--- config.mk ---
export PLATFORM = asap7
export DESIGN_NAME = cmd_exec_flat
export DESIGN_NICKNAME = d
export VERILOG_FILES = /design/src/rtl/cmd_pkg.sv /design/src/rtl/cmd_exec_if.sv /design/src/rtl/cmd_mul_seq.sv /design/src/rtl/cmd_exec.sv /design/src/flat_wrapper.sv
export SDC_FILE = /design/constraint.sdc
export NUM_CORES = 1
export LEC_CHECK = 0
export BUFFER_PORTS_ARGS = -buffer_cell BUFx4_ASAP7_75t_R
export CAP_MARGIN = 30
export CORE_MARGIN = 1
export CORE_UTILIZATION = 50
export CORNER = WC
export CTS_CLUSTER_DIAMETER = 10
export CTS_CLUSTER_SIZE = 20
export DETAILED_ROUTE_END_ITERATION = 16
export PLACE_DENSITY = 0.82
export SLEW_MARGIN = 20
export SYNTH_ARGS = -nofsm -noshare
export SYNTH_HDL_FRONTEND = slang
export SYNTH_SLANG_ARGS = --single-unit
export TNS_END_PERCENT = 30
--- constraint.sdc ---
# times in ps, capacitances in fF
create_clock -name clk -period 705 [get_ports clk]
set_input_delay 35.25 -clock clk [delete_from_list [all_inputs] [get_ports clk]]
set_output_delay 35.25 -clock clk [all_outputs]
set_load 10 [all_outputs]
--- src/rtl/cmd_pkg.sv ---
// Shared types for the command executor: opcodes, FSM state codes, operand-count
// requirements and the packed result record.
package cmd_pkg;

   localparam int RES_W = 8;

   typedef enum logic [7:0] {
      OP_NOP = 8'h00,
      OP_ADD = 8'h01,
      OP_SUB = 8'h02,
      OP_AND = 8'h03,
      OP_OR  = 8'h04,
      OP_XOR = 8'h05,
      OP_SHL = 8'h06,
      OP_SHR = 8'h07,
      OP_MUL = 8'h08
   } op_e;

   localparam logic [1:0] ST_IDLE = 2'd0;
   localparam logic [1:0] ST_EXEC = 2'd1;
   localparam logic [1:0] ST_MUL  = 2'd2;
   localparam logic [1:0] ST_DONE = 2'd3;

   localparam logic [1:0] NEED_NOP = 2'd1;
   localparam logic [1:0] NEED_ALU = 2'd3;

   typedef struct packed {
      logic [RES_W-1:0] data;
      logic             zero;
      logic             carry;
      logic             err;
   } res_t;

endpackage

--- src/rtl/cmd_exec_if.sv ---
// Command-in / result-out handshake bundle; master drives commands, slave executes them.
interface cmd_exec_if #(
   parameter int DATA_W = 8,
   parameter int CNT_W  = 16
);
   logic              in_valid;
   logic              in_ready;
   logic [7:0]        in_op;
   logic [DATA_W-1:0] in_a;
   logic [DATA_W-1:0] in_b;
   logic [1:0]        in_cnt;
   logic              out_valid;
   logic              out_ready;
   logic [DATA_W-1:0] out_data;
   logic              out_zero;
   logic              out_carry;
   logic              out_err;
   logic [CNT_W-1:0]  cmd_count;

   modport master (
      output in_valid, in_op, in_a, in_b, in_cnt, out_ready,
      input  in_ready, out_valid, out_data, out_zero, out_carry, out_err, cmd_count
   );

   modport slave (
      input  in_valid, in_op, in_a, in_b, in_cnt, out_ready,
      output in_ready, out_valid, out_data, out_zero, out_carry, out_err, cmd_count
   );
endinterface

--- src/rtl/cmd_mul_seq.sv ---
// Iterative shift-add multiplier: one multiplier bit per cycle, done pulses DATA_W cycles
// after start with the full 2*DATA_W product; start is ignored while busy.
module cmd_mul_seq #(
   parameter int DATA_W = 8
) (
   input  logic                clk,
   input  logic                rst_n,
   input  logic                start,
   input  logic [DATA_W-1:0]   a,
   input  logic [DATA_W-1:0]   b,
   output logic                busy,
   output logic                done,
   output logic [2*DATA_W-1:0] prod
);
   localparam int CW = $clog2(DATA_W + 1);

   logic [2*DATA_W-1:0] mcand;
   logic [2*DATA_W-1:0] acc;
   logic [DATA_W-1:0]   mplier;
   logic [CW-1:0]       cnt;

   always_ff @(posedge clk or negedge rst_n) begin
      if (!rst_n) begin
         busy   <= 1'b0;
         done   <= 1'b0;
         mcand  <= '0;
         acc    <= '0;
         mplier <= '0;
         cnt    <= '0;
      end else begin
         done <= 1'b0;
         if (start && !busy) begin
            acc    <= '0;
            mcand  <= {{DATA_W{1'b0}}, a};
            mplier <= b;
            cnt    <= '0;
            busy   <= 1'b1;
         end else if (busy) begin
            if (mplier[0])
               acc <= acc + mcand;
            mcand  <= mcand << 1;
            mplier <= mplier >> 1;
            cnt    <= cnt + CW'(1);
            // Last partial product lands together with the done pulse.
            if (cnt == CW'(DATA_W - 1)) begin
               busy <= 1'b0;
               done <= 1'b1;
            end
         end
      end
   end

   assign prod = acc;

endmodule

--- src/rtl/cmd_exec.sv ---
// Executes one command bundle at a time; ALU ops present a result one cycle after accept,
// MUL (only with CMD_EXEC_MUL_EN) after 1+DATA_W; the result is held until out_ready.
module cmd_exec
   import cmd_pkg::*;
#(
   parameter int DATA_W = RES_W,
   parameter int CNT_W  = 16
) (
   input logic       clk,
   input logic       rst_n,
   cmd_exec_if.slave bus
);
   logic [1:0]        state;
   logic [7:0]        op_q;
   logic [DATA_W-1:0] a_q;
   logic [DATA_W-1:0] b_q;
   logic [1:0]        cnt_q;
   logic [CNT_W-1:0]  count_q;
   res_t              res_q;
   res_t              alu_res;
   logic              legal;
   logic [2:0]        sh;
   logic [DATA_W:0]   sum;
   logic [DATA_W:0]   diff;
   logic [DATA_W:0]   ext_l;
   logic [DATA_W:0]   ext_r;

   always_comb begin
      alu_res = '0;
      legal   = 1'b0;
      sh      = b_q[2:0];
      sum     = {1'b0, a_q} + {1'b0, b_q};
      diff    = {1'b0, a_q} - {1'b0, b_q};
      // Shift through one spare bit so the last bit shifted out is the carry.
      ext_l   = {1'b0, a_q} << sh;
      ext_r   = {a_q, 1'b0} >> sh;
      case (op_q)
         OP_NOP: legal = (cnt_q >= NEED_NOP);
         OP_ADD: begin
            legal         = (cnt_q == NEED_ALU);
            alu_res.data  = sum[DATA_W-1:0];
            alu_res.carry = sum[DATA_W];
         end
         OP_SUB: begin
            legal         = (cnt_q == NEED_ALU);
            alu_res.data  = diff[DATA_W-1:0];
            alu_res.carry = diff[DATA_W];
         end
         OP_AND: begin
            legal        = (cnt_q == NEED_ALU);
            alu_res.data = a_q & b_q;
         end
         OP_OR: begin
            legal        = (cnt_q == NEED_ALU);
            alu_res.data = a_q | b_q;
         end
         OP_XOR: begin
            legal        = (cnt_q == NEED_ALU);
            alu_res.data = a_q ^ b_q;
         end
         OP_SHL: begin
            legal         = (cnt_q == NEED_ALU);
            alu_res.data  = ext_l[DATA_W-1:0];
            alu_res.carry = ext_l[DATA_W];
         end
         OP_SHR: begin
            legal         = (cnt_q == NEED_ALU);
            alu_res.data  = ext_r[DATA_W:1];
            alu_res.carry = ext_r[0];
         end
         default: legal = 1'b0;
      endcase
      if (!legal) begin
         alu_res.data  = '0;
         alu_res.carry = 1'b0;
         alu_res.err   = 1'b1;
      end
      alu_res.zero = (alu_res.data == '0);
   end

`ifdef CMD_EXEC_MUL_EN
   logic                mul_go;
   logic                mul_busy;
   logic                mul_done;
   logic [2*DATA_W-1:0] mul_prod;

   assign mul_go = (state == ST_IDLE) && bus.in_valid &&
                   (bus.in_op == OP_MUL) && (bus.in_cnt == NEED_ALU);

   cmd_mul_seq #(.DATA_W(DATA_W)) u_mul (
      .clk   (clk),
      .rst_n (rst_n),
      .start (mul_go),
      .a     (bus.in_a),
      .b     (bus.in_b),
      .busy  (mul_busy),
      .done  (mul_done),
      .prod  (mul_prod)
   );
`endif

   always_ff @(posedge clk or negedge rst_n) begin
      if (!rst_n) begin
         state   <= ST_IDLE;
         op_q    <= '0;
         a_q     <= '0;
         b_q     <= '0;
         cnt_q   <= '0;
         res_q   <= '0;
         count_q <= '0;
      end else begin
         case (state)
            ST_IDLE: if (bus.in_valid) begin
               op_q  <= bus.in_op;
               a_q   <= bus.in_a;
               b_q   <= bus.in_b;
               cnt_q <= bus.in_cnt;
`ifdef CMD_EXEC_MUL_EN
               state <= mul_go ? ST_MUL : ST_EXEC;
`else
               state <= ST_EXEC;
`endif
            end
            ST_EXEC: begin
               res_q <= alu_res;
               state <= ST_DONE;
            end
`ifdef CMD_EXEC_MUL_EN
            ST_MUL: if (mul_done) begin
               res_q.data  <= mul_prod[DATA_W-1:0];
               res_q.zero  <= (mul_prod[DATA_W-1:0] == '0);
               res_q.carry <= |mul_prod[2*DATA_W-1:DATA_W];
               res_q.err   <= 1'b0;
               state       <= ST_DONE;
            end else if (!mul_busy) begin
               // Multiplier idle without a done pulse: never expected, recover to IDLE.
               state <= ST_IDLE;
            end
`endif
            ST_DONE: if (bus.out_ready) begin
               state <= ST_IDLE;
               if (count_q != '1)
                  count_q <= count_q + CNT_W'(1);
            end
            default: state <= ST_IDLE;
         endcase
      end
   end

   assign bus.in_ready  = (state == ST_IDLE);
   assign bus.out_valid = (state == ST_DONE);
   assign bus.out_data  = res_q.data;
   assign bus.out_zero  = res_q.zero;
   assign bus.out_carry = res_q.carry;
   assign bus.out_err   = res_q.err;
   assign bus.cmd_count = count_q;

endmodule

--- src/flat_wrapper.sv ---
// flat-port wrapper written by rule: the top's interface ports become plain ports
module cmd_exec_flat import cmd_pkg::*;
#(
   parameter int DATA_W = RES_W,
   parameter int CNT_W  = 16
)
  (clk, rst_n, bus_in_valid, bus_in_op, bus_in_a, bus_in_b, bus_in_cnt, bus_out_ready, bus_in_ready, bus_out_valid, bus_out_data, bus_out_zero, bus_out_carry, bus_out_err, bus_cmd_count);
  cmd_exec_if #(.DATA_W(DATA_W), .CNT_W(CNT_W)) bus_i ();
  input logic clk;
  input logic rst_n;
  input wire logic [$bits(bus_i.in_valid)-1:0] bus_in_valid;
  input wire logic [$bits(bus_i.in_op)-1:0] bus_in_op;
  input wire logic [$bits(bus_i.in_a)-1:0] bus_in_a;
  input wire logic [$bits(bus_i.in_b)-1:0] bus_in_b;
  input wire logic [$bits(bus_i.in_cnt)-1:0] bus_in_cnt;
  input wire logic [$bits(bus_i.out_ready)-1:0] bus_out_ready;
  output wire logic [$bits(bus_i.in_ready)-1:0] bus_in_ready;
  output wire logic [$bits(bus_i.out_valid)-1:0] bus_out_valid;
  output wire logic [$bits(bus_i.out_data)-1:0] bus_out_data;
  output wire logic [$bits(bus_i.out_zero)-1:0] bus_out_zero;
  output wire logic [$bits(bus_i.out_carry)-1:0] bus_out_carry;
  output wire logic [$bits(bus_i.out_err)-1:0] bus_out_err;
  output wire logic [$bits(bus_i.cmd_count)-1:0] bus_cmd_count;
  assign bus_i.in_valid = bus_in_valid;
  assign bus_i.in_op = bus_in_op;
  assign bus_i.in_a = bus_in_a;
  assign bus_i.in_b = bus_in_b;
  assign bus_i.in_cnt = bus_in_cnt;
  assign bus_i.out_ready = bus_out_ready;
  assign bus_in_ready = bus_i.in_ready;
  assign bus_out_valid = bus_i.out_valid;
  assign bus_out_data = bus_i.out_data;
  assign bus_out_zero = bus_i.out_zero;
  assign bus_out_carry = bus_i.out_carry;
  assign bus_out_err = bus_i.out_err;
  assign bus_cmd_count = bus_i.cmd_count;
  cmd_exec #(.DATA_W(DATA_W), .CNT_W(CNT_W)) u_core (.clk(clk), .rst_n(rst_n), .bus(bus_i));
endmodule
Word level (Yosys, flattened, before mapping) --
Cells that the tools add are included.
Storage, ports and cells: word-level logic and storage cells 47, flip-flop bits (word level) 55, input bits 30, output and inout port bits 29
Cells by class: $lt $le $gt $ge 1, add/subtract/negate cells 3, shift operators 2, bitwise gates (word level) 3, reduce and logical (&&, ||, !) cells 7, multiplexer cells 8, equal/unequal tests 13
Operators by type and width (number):
- 8-bit one-hot mux with 7 select lines | 1
- 8-bit by 3-bit == test with 1-bit output (second input constant) | 4
- 16-bit by 1-bit adder with 16-bit output (second input constant) | 1
- 8-bit by 2-bit == test with 1-bit output (second input constant) | 2
- 8-bit zero test | 2
- 16-bit inequality test (second input constant) | 1
- 8-bit by 8-bit adder with 9-bit output | 1
- 8-bit by 3-bit << shifter with 9-bit output | 1
- 9-bit by 3-bit >> shifter with 9-bit output | 1
- 8-bit by 8-bit subtractor with 9-bit output | 1
- 8-bit AND | 1
- 8-bit by 1-bit == test with 1-bit output (second input constant) | 1
- 8-bit two-way mux | 1
- 8-bit OR | 1
- 8-bit bitwise XOR | 1
- 7-bit OR reduction | 1
- 2-bit two-way mux | 3
- 2-bit one-hot mux with 3 select lines | 1
- 2-bit == test (second input constant) | 2
- 2-bit inequality test (second input constant) | 2
- 1-bit one-hot mux with 4 select lines | 1
- 2-bit AND reduction | 2
- 3-bit AND reduction | 1
- 2-bit by 1-bit == test with 1-bit output (second input constant) | 1
- 3 further kinds | 3

Longest topological paths before layout --
Gate-level depths: netlist (run 1).
word-level depth 5, mapped depth 14, gate-level depth less buffers 11

Least setup slack after synthesis (run 1) --
No wires, ideal clock.
path type flip-flop to flip-flop, start register u_core.b_q[0], end register u_core.res_q, in the netlist u_core.bus.out_zero, data required time 694.1 ps, clock period less this slack 736.6 ps, stages on the path, launching flop included 15, slack -31.6 ps, data arrival time 725.7 ps, path buffers 3, library setup time 10.9 ps, cell sequence DFFASRHQNx1 BUFx2 BUFx2 OR2x2 INVx1 FAx1 MAJx2 MAJx2 OA21x2 OA211x2 OR4x1 AND2x2 OA211x2 AO32x1 BUFx3
Between the ends: cells in the longest elaborated chain, start to end 4, elaborated cells on any way between the ends 10, those cells by class add/sub: 2; shift: 2; mux: 2; bitwise: 3; reduce/logical: 1
Ends and longest elaborated chain:
- from (decl) | line cmd_exec.sv:16 | logic [DATA_W-1:0] b_q;
- from (signal assigned) | line cmd_exec.sv:116 | b_q <= bus.in_b;
- 8-bit by 8-bit subtractor with 9-bit output (tied with other cells) | line cmd_exec.sv:33 | diff = {1'b0, a_q} - {1'b0, b_q};
- 8-bit one-hot mux with 7 select lines (*) | line cmd_exec.sv:37 | case (op_q)
- 8-bit two-way mux (*) | line cmd_exec.sv:73 | if (!legal) begin
- 8-bit zero test (*) | line cmd_exec.sv:78 | alu_res.zero = (alu_res.data == '0);
- to (signal assigned) | line cmd_exec.sv:125 | res_q <= alu_res;
- to (decl) | line cmd_exec.sv:19 | res_t res_q;
Mark *: on every way between the ends. The rest lies on a longest branch, timed or not. A chain may end at the register's enable or synchronous reset.

Worst setup path in the final report (run 1) --
Same ends and word-level chain as after synthesis.

==> results of run 1 <==
## timing repair
| action | CTS | global route |
|---|---|---|
| hold buffers | 29 | 1 |
| setup buffers | 0 | 0 |
| endpoints found under the hold margin | 83 | 7 |
## worst max-delay path: stages (launching register included)
cell and delay (ps):
DFFASRHQNx1 107, OR2x2 50, INVx2 21, FAx1 38, MAJx2 57, MAJx2 56
OA21x2 40, OA211x2 69, OR4x1 61, AND2x2 33, OA211x2 54, AO32x1 48
## sequential cells by signal, summed over array words and instances, names as in the netlist
signal                count
u_core.bus.out_carry      1
u_core.state              2
u_core.cnt_q              2
u_core.bus.cmd_count     16
u_core.bus.out_zero       1
u_core.bus.out_data       8
u_core.b_q                8
u_core.op_q               8
u_core.a_q                8
u_core.bus.out_err        1
## stage by stage
stage / cell area [µm²] / std cells / hold WS [ps]
finish: 75.44 / 693 / 6.611
global route: 75.44 / 693 / 2.391
CTS: 75.36 / 692 / 3.013
detailed placement: 72.10 / 655 / 83.84
global placement: 72.10 / 655 / 82.79
floorplan: 65.76 / 540 / 7.002
## worst min path at each step
stage / from / to / slack, ps
6_report: bus_in_a[6] / u_core.a_q[6]$_DFFE_PN0P_ / 7
2_1_floorplan: rst_n / u_core.a_q[0]$_DFFE_PN0P_ / 7
3_5_place_dp: bus_in_op[4] / u_core.op_q[4]$_DFFE_PN0P_ / 84
5_1_grt: bus_in_op[4] / u_core.op_q[4]$_DFFE_PN0P_ / 2
4_1_cts: rst_n / u_core.a_q[2]$_DFFE_PN0P_ / 3
3_3_place_gp: u_core.bus.out_data[5]$_DFFE_PN0P_ / u_core.bus.out_data[5]$_DFFE_PN0P_ / 83
## placed cells by master, fill, tap and decap left out, types with 2 or more instances in the layout
master / netlist / layout
AO221x1: 11 / 11
FAx1: 2 / 2
OR3x2: 3 / 3
AND3x1: 14 / 14
INVx1: 52 / 51
NOR2x1: 37 / 37
NAND3x1: 2 / 2
AOI22x1: 2 / 2
XNOR2x2: 17 / 17
AOI21x1: 9 / 9
AO22x1: 6 / 6
BUFx4: 0 / 63
OR5x1: 3 / 3
BUFx2: 33 / 41
AND2x2: 25 / 25
OR3x1: 12 / 12
NAND2x1: 21 / 21
DFFASRHQNx1: 55 / 55
OR2x2: 14 / 14
OA211x2: 21 / 21
OAI21x1: 10 / 10
AOI211x1: 2 / 2
AND4x1: 10 / 10
OA31x2: 3 / 3
TIEHIx1: 1 / 55
OA21x2: 16 / 16
AO222x2: 2 / 2
INVx2: 1 / 2
OR4x1: 7 / 7
MAJx2: 8 / 8
AO21x1: 53 / 53
AO31x2: 3 / 3
AND5x1: 3 / 3
AO32x1: 9 / 9
XOR2x2: 7 / 7
## power groups by stage
stage | sequential, mW | combinational [mW] | clock [mW]
3_5_place_dp | 0.148 | 0.384 | 0
2_1_floorplan | 0.122 | 0.366 | 0
3_3_place_gp | 0.148 | 0.379 | 0
4_1_cts | 0.146 | 0.387 | 0.0425
6_report | 0.146 | 0.391 | 0.0415
5_1_grt | 0.150 | 0.405 | 0.0445
## layout make-up
class                           count  area [µm²]  area share
Multi-Input combinational cell    340       37.27      0.4940
Sequential cell                    55       20.85      0.2764
Timing Repair Buffer              100       9.025      0.1196
Tie cell                           55       2.406     0.03189
Tap cell                           82       2.391     0.03170
Inverter                           53       2.347     0.03112
Clock buffer                        6      0.7144    0.009470
Clock inverter                      2      0.4374    0.005798
## layer usage
layer | global-route usage | wire, µm
M7 | 0 | 0
M6 | 0 | 0
M5 | 0.02657 | 52
M4 | 0.01844 | 165
M3 | 0.2001 | 680
M2 | 0.2107 | 438
## logic make-up after synthesis
kind of cell,synth area share
AO/OA/AOI/OAI,0.2794
flip-flops,0.3293
XOR/XNOR,0.06357
adder cells (fa/ha/maj),0.02303
buffers and inverters,0.08130
AND/OR/NAND/NOR,0.2227
other,0.0006909
==> results_dict.tcl, run 1 <==
set metrics [dict create \
    clk_latency_ps 89 \
    p_switching_mw 0.2688 \
    drc_errors 0 \
    synthCells 486 \
    dp_hpwl_um 1017 \
    final_util 0.6096 \
    critical_path_required_ps 792 \
    fin_nets 642 \
    post-route-period-util 0.9017 \
    final.min_clock_period_ps 635.7 \
    path_clk_slew_ps 50 \
    via_per_inst 7.212 \
    initial_core_util 0.5116 \
    finalSetupTns_ps 0 \
    power_mw 0.5787 \
    rr_endpoint "u_core.bus.out_zero$_DFFE_PN0P_" \
    drt_iter0_drc 181 \
    synth_cell_types 44 \
    hold_path_class "input port to register" \
    io_pins 59 \
    cp-start-kind "register" \
    ys_warn_count 1 \
    wl_per_cell_um 1.931 \
    drt-total-wl_um 1338 \
    diodes 0 \
    powerDensity_mw_per_mm2 7671 \
    max-slew-margin-rel 0.3344 \
    synth_commonest_cells "55 x DFFASRHQNx1, 53 x AO21x1, 52 x INVx1, 37 x NOR2x1, 33 x BUFx2" \
    synth_seq_area_share 0.3293 \
    gp_congestion 0.6137 \
    die_x_um 13.25 \
    cp-startpoint "u_core.b_q[0]$_DFFE_PN0P_" \
    critical_path_class "register to register" \
    path_max_fanout 5 \
    tightestPinTransition_ps 213.0 \
    grt_pass1_vias 4661 \
    rrSetupSlack_ps 69 \
    ctsHtreeMaxLevel 2 \
    vias 4998 \
    rows 41 \
    p_int_mw 0.3091 \
    areaGrowthSynthToFinish_pct 19.16 \
    numPortBuffers 58 \
    drive_above_1_share 0.3813 \
    rsz0062_at_grt "no" \
    status "complete, no violations" \
    dr.pass1.iters 4 \
    holdPathStages 3 \
    synthTopCellsByArea "DFFASRHQNx1 33%, AO21x1 7.3%, NOR2x1 5.1%" \
    setup_slack_ps 69.28 \
    p_leak_nw 775.2 \
    ant_nets 0 \
    grt_usage 0.09365 \
    cts_resized 0 \
    worstReg2RegStart "u_core.b_q[0]$_DFFE_PN0P_" \
    end_kind "register" \
    cts_root_buffer "BUFx4" \
    pwr-share-clk 0.072 \
    maxSlewViolCount 0 \
    hold_viol 0 \
    clock_skew_ps 7.769 \
    grt_remaining_overflow 0 \
    grt_max_degree 56 \
    fillerInstances 662 \
    cts_tree "done" \
    ff2ff_path_depth 11 \
    numCtsBuffers 5 \
    clock_sinks 55 \
    swShare 0.4645 \
    synth.most_common_cell "DFFASRHQNx1" \
    syn_area_um2 63.31 \
    synth.avg_cell_area_um2 0.1303 \
    place_ws_ps 74.51 \
    synth_area_leader_cell "DFFASRHQNx1" \
    die_h_um 13.25 \
    synth_ff_type "DFFASRHQNx1" \
    ys_seq_elements 55 \
    maxCapViolations 0 \
    setup_viol 0 \
    peakVddDrop_mv 3.746 \
    cp.arrival_ps 722 \
    seq_power_share 0.253 \
    comb_power_share 0.675 \
    max_freq_ghz 1.573 \
    core_area_um2 123.7 \
    crit_path_end "u_core.bus.out_zero$_DFFE_PN0P_" \
    grt_pass1_wl_um 2201 \
    async_flop_share 1.000 \
    dieArea_um2 175.6 \
    synth_top_area_frac 0.3293 \
    cts_buffer_depth 2 \
]
Power figures use the tool's default switching activity.
==> inputs of run 2 (changes only) <==
Settings changed: CTS_BUF_LIST set to BUFx8_ASAP7_75t_R.
==> results_dict.tcl, run 2 (synthesis gave the netlist of run 1 again) <==
set metrics [dict create \
    numPortBuffers 58 \
    m2_usage 0.2114 \
    path_max_fanout 5 \
    cp.arrival_ps 702 \
    path_cells "OR2x2 -> INVx2 -> FAx1 -> MAJx2 -> MAJx2 -> OA21x2 -> OA211x2 -> OR4x1 -> AND2x2 -> OA211x2 -> AO32x1" \
    final-seq-area_um2 20.85 \
    cts_buffer_depth 2 \
    m4_usage 0.01754 \
    grt_pass1_vias 4539 \
    areaGrowthSynthToFinish_pct 16.40 \
    largest_register_ffs 16 \
    crit_family "compound AO/OA/AOI/OAI gates" \
    grt_pass1_wl_um 2172 \
    cts_tree "done" \
    path_buf_inv 1 \
    hold_path_class "input port to register" \
    maxCapViolations 0 \
    core_area_um2 123.7 \
    grt_most_used_layer "M2" \
    vias 4922 \
    slowest_stage "DFFASRHQNx1" \
    rsz0062_at_grt "no" \
    drive_above_1_share 0.3527 \
    via_per_inst 7.390 \
    design_area_um2 73.69 \
    peakVddDrop_mv 4.106 \
    grtUsagem3 0.1964 \
    cp-start-kind "register" \
    initial_core_util 0.5116 \
    grt_remaining_overflow 0 \
    ant_nets 0 \
    wl_per_cell_um 2.000 \
    fin_nets 615 \
    end_kind "register" \
    layout_commonest_cell "BUFx4" \
    final.min_clock_period_ps 634.7 \
    drt_iter0_drc 190 \
    status "complete, no violations" \
    final_util 0.5955 \
    postCtsSetupRepairBufs 0 \
    critical_path_required_ps 772 \
    dieArea_um2 175.6 \
    numCtsBuffers 5 \
    rows 41 \
    clock_sinks 55 \
    max_freq_ghz 1.576 \
    path_clk_slew_ps 31 \
    drt-total-wl_um 1332 \
    tightestPinTransition_ps 221.3 \
    hold_viol 0 \
    io_pins 59 \
    ctsHtreeMaxLevel 2 \
    setup_viol 0 \
    max-slew-margin-rel 0.3083 \
    die_h_um 13.25 \
    power_mw 0.5831 \
    dr.pass1.iters 4 \
    dp_hpwl_um 1017 \
    clk_latency_ps 73 \
    fillerInstances 670 \
    cts_root_buffer "BUFx8" \
    clock_skew_ps 4.751 \
    post-route-period-util 0.9003 \
    maxSlewViolCount 0 \
    grt_usage 0.09305 \
    grt_max_degree 56 \
    drc_errors 0 \
    diodes 0 \
    powerDensity_mw_per_mm2 7913 \
    gp_congestion 0.6137 \
    critical_path_class "register to register" \
    p_leak_nw 754.5 \
    die_x_um 13.25 \
    final_cell_mix "58 x BUFx4, 55 x DFFASRHQNx1, 55 x TIEHIx1, 53 x AO21x1, 51 x INVx1" \
    finalSetupTns_ps 0 \
    multi_input_area_um2 37.27 \
    dpl_cell_area_um2 72.10 \
    slowest_delay_ps 101 \
]
-- run 2: changes by cell type in the layout (fill, tap and decap cells not counted) --
cell    delta
BUFx10     -1
BUFx4      -5
INVx2      +1
BUFx8      +5
BUFx2     -27
-- run 2: power by group --
| part | leakage, nW | internal [mW] | total (mW) | switching, mW |
|---|---|---|---|---|
| Sequential | 129 | 0.104 | 0.147 | 0.0430 |
| Clock | 21.0 | 0.0210 | 0.0467 | 0.0256 |
| Combinational | 604 | 0.187 | 0.389 | 0.201 |
| Total | 754 | 0.313 | 0.583 | 0.270 |
-- run 2: path summary, 6_finish.rpt --
kind	startpoint	to	slack [ps]	cells past startpoint
worst max-delay path	u_core.b_q[0]$_DFFE_PN0P_	u_core.bus.out_zero$_DFFE_PN0P_	70	11
worst max register to register	u_core.b_q[0]$_DFFE_PN0P_	u_core.bus.out_zero$_DFFE_PN0P_	70	11
worst min-delay path	bus_in_b[6]	u_core.b_q[6]$_DFFE_PN0P_	2	2
worst min register to register	u_core.bus.out_data[5]$_DFFE_PN0P_	u_core.bus.out_data[5]$_DFFE_PN0P_	83	1
min in group asynchronous	rst_n	u_core.a_q[2]$_DFFE_PN0P_	15	2
max in group asynchronous	rst_n	u_core.bus.out_data[0]$_DFFE_PN0P_	622	2
-- run 2: per-layer routing --
layer  routed length (µm)  vias up
M1                      -     1838
M2                    444     2589
M3                    669      428
M4                    160       67
M5                     57        0
M6                      0        0
M7                      0        -
-- run 2: repair_timing --
| action | 4_1_cts | 5_1_grt |
|---|---|---|
| hold buffers | 0 | 3 |
| setup endpoints to repair | 0 | 0 |
| gates resized for setup | 0 | 0 |
| hold endpoints to repair | 0 | 8 |
-- run 2: cell type report --
cell class,instances,area share
clock buffers,5,0.01187
multi-input cells,340,0.5057
inverters,53,0.03186
well taps,82,0.03245
clock inverters,3,0.006727
flip-flops and latches,55,0.2829
tie cells,55,0.03265
repair buffers,73,0.09577
-- run 2: worst register-to-register path: stages (launching register included) --
cell         delay [ps]
DFFASRHQNx1         101
OR2x2                50
INVx2                21
FAx1                 38
MAJx2                57
MAJx2                56
OA21x2               41
OA211x2              69
OR4x1                61
AND2x2               33
OA211x2              54
AO32x1               48
-- run 2: through the flow --
stage	hold slack, ps	setup WS [ps]	instances
2_1_floorplan	7.002	1.363	540
3_3_place_gp	82.79	80.94	655
3_5_place_dp	83.84	74.51	655
4_1_cts	1.538	71.04	663
5_1_grt	0.2326	57.02	666
6_report	1.724	70.29	666
==> inputs of run 3 (changes only) <==
Settings changed: CORE_UTILIZATION 50 to 55, PLACE_DENSITY 0.82 to 0.88.
==> results_dict.tcl, run 3 (synthesis gave the netlist of run 1 again) <==
set metrics [dict create \
    status "complete, but fails checks" \
    failed_checks "hold timing" \
    die_x_um 12.73 \
    maxSlewViolCount 0 \
    cp-start-kind "register" \
    ctsHtreeMaxLevel 2 \
    wl_per_cell_um 1.978 \
    hold_path_class "input port to register" \
    dpl_cell_area_um2 72.08 \
    powerDensity_mw_per_mm2 7904 \
    ant_nets 0 \
    core_area_um2 112.6 \
    hold_viol 3 \
    worstReg2RegStart "u_core.b_q[0]$_DFFE_PN0P_" \
    cp-startpoint "u_core.b_q[0]$_DFFE_PN0P_" \
    post-route-period-util 0.8989 \
    clk_latency_ps 74 \
    peakVddDrop_mv 4.125 \
    cts_resized 0 \
    clock_skew_ps 5.202 \
    gp_congestion 0.6293 \
    power_mw 0.5863 \
    path_clk_slew_ps 33 \
    drt-total-wl_um 1329 \
    cp.arrival_ps 702 \
    clock_sinks 55 \
    grt_pass1_vias 4523 \
    p_leak_nw 766.7 \
    finalSetupTns_ps 0 \
    dr.pass1.iters 4 \
    fillerInstances 569 \
    path_buf_inv 1 \
    via_per_inst 7.408 \
    ff2ff_path_depth 11 \
    crit_path_end "u_core.bus.out_zero$_DFFE_PN0P_" \
    drt_iter0_drc 165 \
    grt_usage 0.09897 \
    critical_path_class "register to register" \
    dieArea_um2 162.0 \
    hold_slack_ps -0.5524 \
    slowest_delay_ps 102 \
    crit_family "compound AO/OA/AOI/OAI gates" \
    slowest_stage "DFFASRHQNx1" \
    final.min_clock_period_ps 633.8 \
    cp.depth 11 \
    rows 39 \
    rsz0062_at_grt "no" \
    end_kind "register" \
    numPortBuffers 58 \
    areaGrowthSynthToFinish_pct 17.16 \
    tightestPinTransition_ps 221.4 \
    rrSetupSlack_ps 71 \
    path_cells "OR2x2 -> INVx2 -> FAx1 -> MAJx2 -> MAJx2 -> OA21x2 -> OA211x2 -> OR4x1 -> AND2x2 -> OA211x2 -> AO32x1" \
    cts_tree "done" \
    initial_core_util 0.5623 \
    drc_errors 0 \
    max-slew-margin-rel 0.3080 \
    grt_max_degree 56 \
    largest_register_ffs 16 \
    drive_above_1_share 0.3636 \
    grt_remaining_overflow 0 \
    cts_root_buffer "BUFx8" \
    dp_hpwl_um 1023 \
    path_max_fanout 5 \
    critical_path_required_ps 773 \
    vias 4978 \
    max_freq_ghz 1.578 \
    final_util 0.6588 \
    grt_pass1_wl_um 2126 \
    io_pins 59 \
    setup_viol 0 \
    rr_endpoint "u_core.bus.out_zero$_DFFE_PN0P_" \
    final_cell_mix "58 x BUFx4, 55 x DFFASRHQNx1, 55 x TIEHIx1, 53 x AO21x1, 51 x INVx1" \
    design_area_um2 74.17 \
    numCtsBuffers 5 \
    maxCapViolations 0 \
    layout_commonest_cell "BUFx4" \
    cts_buffer_depth 2 \
    fin_nets 625 \
    diodes 0 \
    die_h_um 12.73 \
]
==> run 3: cell count changes in the layout (fill, tap and decap cells not counted) <==
cell	delta
INVx5	+1
BUFx5	-1
BUFx2	+10
BUFx6f	+1
CKINVDCx6p67	-1
INVx2	-1
INVx8	+1
==> run 3: worst min path at each step <==
| stage | from | end | slack (ps) | depth (start not counted) |
|---|---|---|---|---|
| after floorplan | rst_n | u_core.a_q[0]$_DFFE_PN0P_ | 7 | 0 |
| after global placement | rst_n | u_core.b_q[2]$_DFFE_PN0P_ | 80 | 1 |
| after detailed placement | u_core.bus.out_data[5]$_DFFE_PN0P_ | u_core.bus.out_data[5]$_DFFE_PN0P_ | 83 | 1 |
| after CTS | bus_in_a[6] | u_core.a_q[6]$_DFFE_PN0P_ | 0.6 | 2 |
| after global routing | bus_in_op[7] | u_core.op_q[7]$_DFFE_PN0P_ | 0.08 | 2 |
| final | bus_in_op[5] | u_core.op_q[5]$_DFFE_PN0P_ | -0.6 | 2 |
==> run 3: worst register-to-register path: stages, from the launching register on <==
cell         delay [ps]
DFFASRHQNx1         102
OR2x2                51
INVx2                21
FAx1                 37
MAJx2                57
MAJx2                56
OA21x2               41
OA211x2              69
OR4x1                62
AND2x2               33
OA211x2              54
AO32x1               47
==> run 3: cell type report <==
cell class              count  area [µm²]  share of cell area
repair buffers             83       7.815              0.1054
flip-flops and latches     55       20.85              0.2811
clock inverters             3      0.3353            0.004521
inverters                  53       2.347             0.03165
clock buffers               5      0.8748             0.01179
multi-input cells         340       37.27              0.5025
tie cells                  55       2.406             0.03244
well taps                  78       2.274             0.03067
==> run 3: timing repair <==
action | 4_1_cts | 5_1_grt
setup buffers | 0 | 0
hold buffers | 1 | 11
hold endpoints to repair | 1 | 11
==> run 3: metal layers <==
metal / routed length, µm / vias to the layer above / GRT usage
M1: - / 1858 / -
M6: 0 / 0 / 0
M7: 0 / - / 0
M5: 50 / 2 / 0.02748
M2: 422 / 2647 / 0.2155
M4: 159 / 62 / 0.02759
M3: 697 / 409 / 0.2113
==> run 3: where the power goes <==
group	switching, mW	total, mW	leakage, nW	internal (mW)
clock network	0.0268	0.0483	22.5	0.0214
logic	0.202	0.391	615	0.188
registers	0.0432	0.147	129	0.104
==> run 3: metrics by stage <==
step	std cells	worst slack, ps
final	672	71.24
after global routing	672	59.17
after CTS	661	74.81
after detailed placement	652	78.69
after global placement	652	82.18
after floorplan	540	1.363
